File: config.mk
export PLATFORM = asap7
export DESIGN_NAME = fsm_mod_counter
export DESIGN_NICKNAME = d
export VERILOG_FILES = /design/src/rtl/fsm_mod_counter.sv
export SDC_FILE = /design/constraint.sdc
export NUM_CORES = 1
export LEC_CHECK = 0
export BUFFER_PORTS_ARGS = -buffer_cell BUFx2_ASAP7_75t_R
export CAP_MARGIN = 5
export CORE_AREA = 1.2 1.2 5.3 5.5
export CORNER = BC
export DETAILED_ROUTE_END_ITERATION = 7
export DIE_AREA = 0 0 6.5 6.7
export GPL_ROUTABILITY_DRIVEN = 0
export GPL_TIMING_DRIVEN = 0
export PLACE_DENSITY = 0.71
export SYNTH_ARGS = -nofsm -noshare
export SYNTH_HDL_FRONTEND = slang
export SYNTH_SLANG_ARGS = --single-unit
File: constraint.sdc
# times in ps, capacitances in fF
create_clock -name clk -period 260 [get_ports clk]
set_input_delay 26 -clock clk [delete_from_list [all_inputs] [get_ports clk]]
set_output_delay 26 -clock clk [all_outputs]
set_load 0.5 [all_outputs]
File: src/rtl/fsm_mod_counter.sv
// Modulo-MODULO up/down counter built as an explicit state-register FSM with clear, load and terminal count.
// Optional sticky overflow flag (ports ovf_clr/ovf) when FSM_CNT_OVF_STICKY_EN is defined.
module fsm_mod_counter #(
  parameter int WIDTH    = 4,
  parameter int MODULO   = 10,
  parameter bit SATURATE = 1'b0
) (
  input  logic             clk,
  input  logic             reset_n,
  input  logic             en,
  input  logic             clr,
  input  logic             load,
  input  logic [WIDTH-1:0] load_val,
  input  logic             up_dn,
`ifdef FSM_CNT_OVF_STICKY_EN
  input  logic             ovf_clr,
  output logic             ovf,
`endif
  output logic [WIDTH-1:0] count,
  output logic             tc,
  output logic             wrap
);

  // One extra bit so MODULO == 2**WIDTH is representable in comparisons.
  localparam logic [WIDTH:0]   MOD_EXT = (WIDTH+1)'(MODULO);
  localparam logic [WIDTH-1:0] ST_ZERO = '0;
  localparam logic [WIDTH-1:0] ST_LAST = WIDTH'(MODULO - 1);

  function automatic logic [WIDTH-1:0] clamp_load(input logic [WIDTH-1:0] v);
    if ({1'b0, v} >= MOD_EXT) return ST_LAST;
    return v;
  endfunction

  function automatic logic [WIDTH-1:0] step_up(input logic [WIDTH-1:0] c);
    if (c == ST_LAST) return SATURATE ? c : ST_ZERO;
    return c + WIDTH'(1);
  endfunction

  function automatic logic [WIDTH-1:0] step_dn(input logic [WIDTH-1:0] c);
    if (c == ST_ZERO) return SATURATE ? c : ST_LAST;
    return c - WIDTH'(1);
  endfunction

  logic [WIDTH-1:0] count_nxt;
  logic             at_term;
  logic             illegal;
  logic             wrap_nxt;

  always_comb begin
    at_term = up_dn ? (count == ST_LAST) : (count == ST_ZERO);
    illegal = ({1'b0, count} >= MOD_EXT);
    tc      = en & ~clr & ~load & at_term;
    wrap_nxt = !SATURATE && tc;

    count_nxt = count;
    if (clr)          count_nxt = ST_ZERO;
    else if (load)    count_nxt = clamp_load(load_val);
    else if (illegal) count_nxt = ST_ZERO;   // recovery arm, ignores en
    else if (en)      count_nxt = up_dn ? step_up(count) : step_dn(count);
  end

  always_ff @(posedge clk or negedge reset_n) begin
    if (!reset_n) begin
      count <= ST_ZERO;
      wrap  <= 1'b0;
    end else begin
      count <= count_nxt;
      wrap  <= wrap_nxt;
    end
  end

`ifdef FSM_CNT_OVF_STICKY_EN
  // tc already implies the step is taken, so it doubles as the overflow event; set beats clear.
  always_ff @(posedge clk or negedge reset_n) begin
    if (!reset_n)     ovf <= 1'b0;
    else if (tc)      ovf <= 1'b1;
    else if (ovf_clr) ovf <= 1'b0;
  end
`endif

endmodule

==> results of run 1 <==
==> cell families after synthesis <==
group / Yosys count
xor gates and xnor gates: 3
and+or+nand+nor: 21
other: 1
AOI/OAI and AO/OA: 17
buffers and inverters: 14
DFF: 5
==> cells in the final DEF (no fill, tap or decap), types with 2 or more instances in the layout <==
cell	n
OA21x2	6
XOR2x2	2
AND2x2	4
INVx1	6
BUFx6f	2
INVx2	4
NOR2x1	3
TIEHIx1	5
OR3x1	5
AND3x1	2
DFFASRHQNx1	5
AND4x1	4
AO221x1	3
AO22x1	2
BUFx2	19
==> power groups by stage <==
stage	combinational [W]	clock (W)	sequential [W]
2_1_floorplan	0.0000314	0	0.0000240
3_5_place_dp	0.0000400	0	0.0000243
5_1_grt	0.0000424	0.0000334	0.0000241
3_3_place_gp	0.0000398	0	0.0000243
6_report	0.0000404	0.0000313	0.0000239
4_1_cts	0.0000404	0.0000315	0.0000240
==> synthesized netlist by cell type <==
cell	instances
AND2x2	4
AND3x1	2
AND4x1	4
AO21x1	1
AO221x1	3
AO22x1	2
AO32x1	1
AOI211x1	1
AOI21x1	1
BUFx2	1
BUFx3	1
BUFx6f	2
DFFASRHQNx1	5
INVx1	6
INVx2	4
NAND2x1	1
NOR2x1	3
NOR2x2	1
OA211x2	1
OA21x2	6
OAI21x1	1
OR3x1	5
OR4x1	1
TIEHIx1	1
XNOR2x1	1
XOR2x2	2
==> what timing repair did <==
action,4_1_cts,5_1_grt
hold buffers,1,0
setup buffers,0,0
hold endpoints to repair,5,0
==> final cells by class <==
type / count / area (um2) / share of cell area, %
Buffer: 4 / 0.452 / 4.63
Timing Repair Buffer: 14 / 1.02 / 10.5
Clock buffer: 4 / 0.292 / 2.99
Sequential cell: 5 / 1.90 / 19.4
Tap cell: 30 / 0.875 / 8.97
Multi-Input combinational cell: 41 / 4.51 / 46.2
Tie cell: 5 / 0.219 / 2.24
Inverter: 10 / 0.496 / 5.08
==> metal layers <==
layer  track usage (%)  routed length, um
M5                3.19                 15
M4               0.776                  9
M7                   0                  0
M3                8.61                 65
M6                   0                  0
M2                8.77                 53
==> critical path: cells and delay by family (launching register included) <==
kind | cells | cell delay (ps)
AND/OR/NAND/NOR | 3 | 57
flip-flops | 1 | 50
buffers and inverters | 3 | 41
==> path summary, 6_finish.rpt <==
kind,start,to,cells after the start,slack (ps)
max,count[3],tc,6,59
min,reset_n,count[0],2,6
max reg2reg,count[1],count[3],4,99
min reg2reg,count[2],count[2],2,64
max in group asynchronous,reset_n,count[2],2,243
min in group clk,clr,count[0],2,12
==> per-stage QoR <==
stage | cells | hold WS [ps] | total power (W)
3_5_place_dp | 108 | 25.7 | 0.0000643
2_1_floorplan | 65 | 9.10 | 0.0000554
6_report | 113 | 6.29 | 0.0000956
5_1_grt | 113 | 5.01 | 0.0000999
3_3_place_gp | 108 | 25.6 | 0.0000641
4_1_cts | 113 | 5.92 | 0.0000959
==> flip-flops by register name (all words and copies together), names as in the netlist <==
name   cells
count      4
wrap       1
==> run metrics, run 1 <==
post-synthesis cell type count 26; fin nets 94; number of core rows 15; Rel. slew slack 84.6%; Int Pwr around 0.000063 W; number of vias per cell 5.56; Initial Util 45.1%; top cell type's share of synthesized area 25.6%; worst setup slack after layout just under 60 ps; Slew Limit Fails 0; htree depth 1; largest family of logic cells by synthesized area compound AO/OA/AOI/OAI gates; DR iter-0 viols 6; vias in the first global route 609; core area 16.4 um2; DRT antenna net count 0; WL final about 140 um; Lkg Pwr 5.10 nW; Max Cap Viol 0; maximum vdd drop 2.88 mV; share of cells above drive strength 1 48.2%; PostCTS Resize Cnt 0; CP Launch Type register; biggest area consumer among synthesized cells DFFASRHQNx1; Hold Fails Final Rpt 0; adder-cell share of the synthesized area 0%; die height 6.70 um; achievable frequency 4970 MHz; clk_skew 0.952 ps; DRT Pass-1 Iters 2; I/O Buffers 13; placed cell areas 9.39 um2; Worst Tran Pin Value 49.4 ps; worst skew pair latency 26 ps; Net Sw Frac 33.8%; RSZ-0062 raised after global routing false; antenna cells 0; Critical Path RT ~230 ps; Compound-Gate Fraction of Synth Area around 28%; CTS tree built; post-synthesis sequential area ratio 25.6%; drc violations 0; period utilization 77.4%; P_sw 0.0000323 W; Crit path arrival time 175 ps; clock sink total 5; post-layout min period 201 ps; CP max-delay cell DFFASRHQNx1; Area contributors post-synth DFFASRHQNx1 26%, OA21x2 8.3%, AO221x1 5.9%; Clock Path Buffers 2; CP max stage delay 50 ps; via count 628; Die Wd 6.50 um; CP endpoint kind output port; die area 43.6 um2; Root Driver BUFx2; Combinational Power Share 42.2%; clock power share 32.8%; post-synthesis simple-gate area fraction 26.6%; largest net degree at the start of global routing 11; fin area 9.75 um2; TritonCTS Buffers 3; total gr overflow 0; Final setup viols 0; first-pass GRT wire length 242 um; Finished Core Util between 50% and 60%; synth-to-layout area growth 32.0%; Mapped Area 7.39 um2; cell count after synthesis just over 60; syn_area_per_cell 0.121 um2; PwrDens 9800 mW/mm2; xor and xnor area share after synthesis around 6.7%; HP Class in -> async; Routed WL per cell 1.27 um; post-route setup TNS 0 ps; outcome complete, no violations; post-synthesis register bit count 5; critical-path cell list BUFx6f -> INVx2 -> OR3x1 -> NAND2x1 -> AND4x1 -> BUFx2; hpwl dp between 100 and 150 um; I/O pins 16; Setup Slack @ Placement 88.0 ps; Seq pwr share 25.0%; fillers 108; warnings from Yosys 1; clock slew at reported path FFs 9 ps; CP max FO 10; GRT Total Usage 4.34%; Crit Path Category reg -> out
(Power assumes the default switching activity.)
==> run 2: changes to the inputs <==
Settings changed: ABC_AREA from default to 1, PLACE_DENSITY 0.71 to 0.72.
Clock period 260 ps to 210 ps, I/O delays scaled along.
==> run 2 against run 1 <==
  * Power is 37% higher
  * Clock skew up 0.39 ps
  * Hold slack worse by 5.9 ps
  * Register-to-register slack worse by 64 ps
  * Combinational power rose by 46%
  * Largest power group unchanged
==> run metrics, run 2 <==
CP Launch Type register; post-layout min period 197 ps; core area 16.4 um2 (unchanged); worst skew pair latency 26 ps (about the same); first-pass GRT wire length 224 um (-7.4%); Clock Path Buffers 2 (unchanged); RSZ-0062 raised after global routing false; Mapped Area 7.57 um2 (+2.4%); WL final 135 um (-5.6%); clk_skew 1.34 ps (+0.388 ps); Max Cap Viol 0 (unchanged); Top Registers count (4), wrap (1); DR iter-0 viols 4 (-2); die height 6.70 um (unchanged); Root Driver BUFx2; Setup Slack @ Placement 36.4 ps (-51.6 ps); period utilization 94.0%; vias in the first global route 591 (-3.0%); largest register by flop count count; Final setup viols 0 (unchanged); clock sink total 5 (unchanged); Routed WL per cell 1.17 um (-7.2%); TritonCTS Buffers 3 (unchanged); share of cells above drive strength 1 40.0% (-8.2 points); antenna cells 0 (unchanged); number of core rows 15 (unchanged); clock slew at reported path FFs 9 ps (about the same); post-synthesis cell type count 24 (-7.7%); most common library cell in the layout ignoring fill and taps BUFx2; PostCTS Resize Cnt 0 (unchanged); Lkg Pwr 5.14 nW (+0.59%); PwrDens 13100 mW/mm2 (+34%); DRT Pass-1 Iters 2 (unchanged); Seq pwr share 25.1% (about the same); Hold Fails Final Rpt 0 (unchanged); post-synthesis sequential area ratio 25.0% (-0.59 points); Post-CTS Setup Bufs 0 (unchanged); Worst Tran Pin Value 49.9 ps (+0.512 ps); Initial Util 46.1% (+1.1 points); Net Sw Frac 40.2% (+6.4 points); syn_area_per_cell 0.122 um2 (+0.72%); CP max FO 4 (-6); CTS tree built; die area 43.6 um2 (unchanged); largest net degree at the start of global routing 9 (-2); Rel. slew slack 84.4% (-0.16 points); Int Pwr 0.0000785 W (+24%); Main synth FF type DFFASRHQNx1; worst setup slack after layout 12.7 ps (-46.1 ps); Largest register FFs 4 (unchanged); I/O pins 16 (unchanged); Commonest cells post-synth 8 x AOI21x1, 8 x NAND2x1, 8 x OAI21x1; post-route setup TNS 0 ps (unchanged); total gr overflow 0 (unchanged); achievable frequency around 5000 MHz; CTS Hold Bufs 1 (unchanged); I/O Buffers 14 (+1); clock power share 30.0% (-2.8 points); Post-synth ARST share 100% (unchanged); Slew Limit Fails 0 (unchanged); outcome complete, no violations; via count 597 (-4.9%); fin nets 96 (+2.1%); HP Class in -> async; Crit Path Category reg -> out; GRT Total Usage 4.12% (-0.22 points); commonest cells after routing, fill and taps aside 20 x BUFx2, 8 x AOI21x1, 8 x NAND2x1, 8 x OAI21x1, 6 x INVx1; maximum vdd drop 3.23 mV (+12%); synth-to-layout area growth 32.2%; Area contributors post-synth DFFASRHQNx1 25%, AOI21x1 12%, OAI21x1 12%; top cell type's share of synthesized area 25.0% (-0.59 points); drc violations 0 (unchanged); warnings from Yosys 1 (unchanged); htree depth 1 (unchanged); Combinational Power Share 44.9% (+2.7 points); number of vias per cell 5.19 (-6.6%); hpwl dp 119 um (+0.84%); biggest area consumer among synthesized cells DFFASRHQNx1; Reg2Reg Setup Slack 34 ps (-64 ps); Crit path arrival time 176 ps (about the same); DRT antenna net count 0 (unchanged); cell count after synthesis 62 (+1.6%); post-synthesis register bit count 5 (unchanged); CP endpoint kind output port; Critical Path RT 189 ps (-45 ps); fillers 102 (-5.6%); P_sw 0.0000528 W (+63%); Die Wd 6.50 um (unchanged)
## run 2: worst max-delay path: stages, from the launching register on
cell         delay, ps
DFFASRHQNx1         59
NAND2x2             15
NOR2x1              15
AOI21x1             13
INVx1                9
AND4x1              24
BUFx2               15
## run 2: kinds of logic after synthesis
| group | Yosys count | synth area share (%) |
|---|---|---|
| AND/OR/NAND/NOR | 20 | 26.2 |
| other | 1 | 0.578 |
| buffers and inverters | 13 | 11.4 |
| XOR/XNOR | 2 | 4.24 |
| flip-flops | 5 | 25.0 |
| AO/OA/AOI/OAI | 21 | 32.6 |
## run 2: final timing paths
| kind | start | depth (start not counted) | to |
|---|---|---|---|
| min reg2reg | count[0] | 3 | count[0] |
| max reg2reg | count[1] | 6 | count[0] |
| min in group clk | en | 2 | wrap |
| max | count[2] | 6 | tc |
| max in group asynchronous | reset_n | 2 | count[3] |
| min | reset_n | 2 | count[2] |
## run 2: layout make-up
type	instances	area, um2	share of cell area, %
Clock buffer	4	0.292	2.92
Timing Repair Buffer	15	1.09	10.9
Buffer	3	0.335	3.35
Inverter	10	0.525	5.25
Tie cell	5	0.219	2.19
Sequential cell	5	1.90	19.0
Multi-Input combinational cell	43	4.77	47.7
Tap cell	30	0.875	8.75
## run 2: power by group through the flow
stage	Combinational (W)	Sequential, W	Clock (W)
CTS	0.0000595	0.0000330	0.0000396
finish	0.0000589	0.0000330	0.0000394
detailed placement	0.0000589	0.0000335	0
floorplan	0.0000468	0.0000329	0
global placement	0.0000586	0.0000333	0
global route	0.0000622	0.0000332	0.0000408
## run 2: per-stage QoR
step           hold WS [ps]  total power [W]  area (um2)  utilization, %  instances
2_1_floorplan          4.10        0.0000797        7.74               -         66
3_3_place_gp           21.0        0.0000920        9.64            58.8        110
3_5_place_dp           21.3        0.0000924        9.64            58.8        110
4_1_cts               0.425         0.000132        10.0            61.0        115
5_1_grt               0.280         0.000136        10.0            61.0        115
6_report              0.344         0.000131        10.0            61.0        115
## run 2: metal layers
layer  wire length [um]  part of all wire, %  global-route usage (%)  vias to the layer above
M7                    0                    0                       0                        -
M6                    0                    0                       0                        0
M5                    8                  5.9                    1.95                        0
M4                   12                  8.9                    2.23                        8
M3                   65                   48                    7.77                       34
M2                   49                   36                    8.34                      314
M1                    -                    -                       -                      241
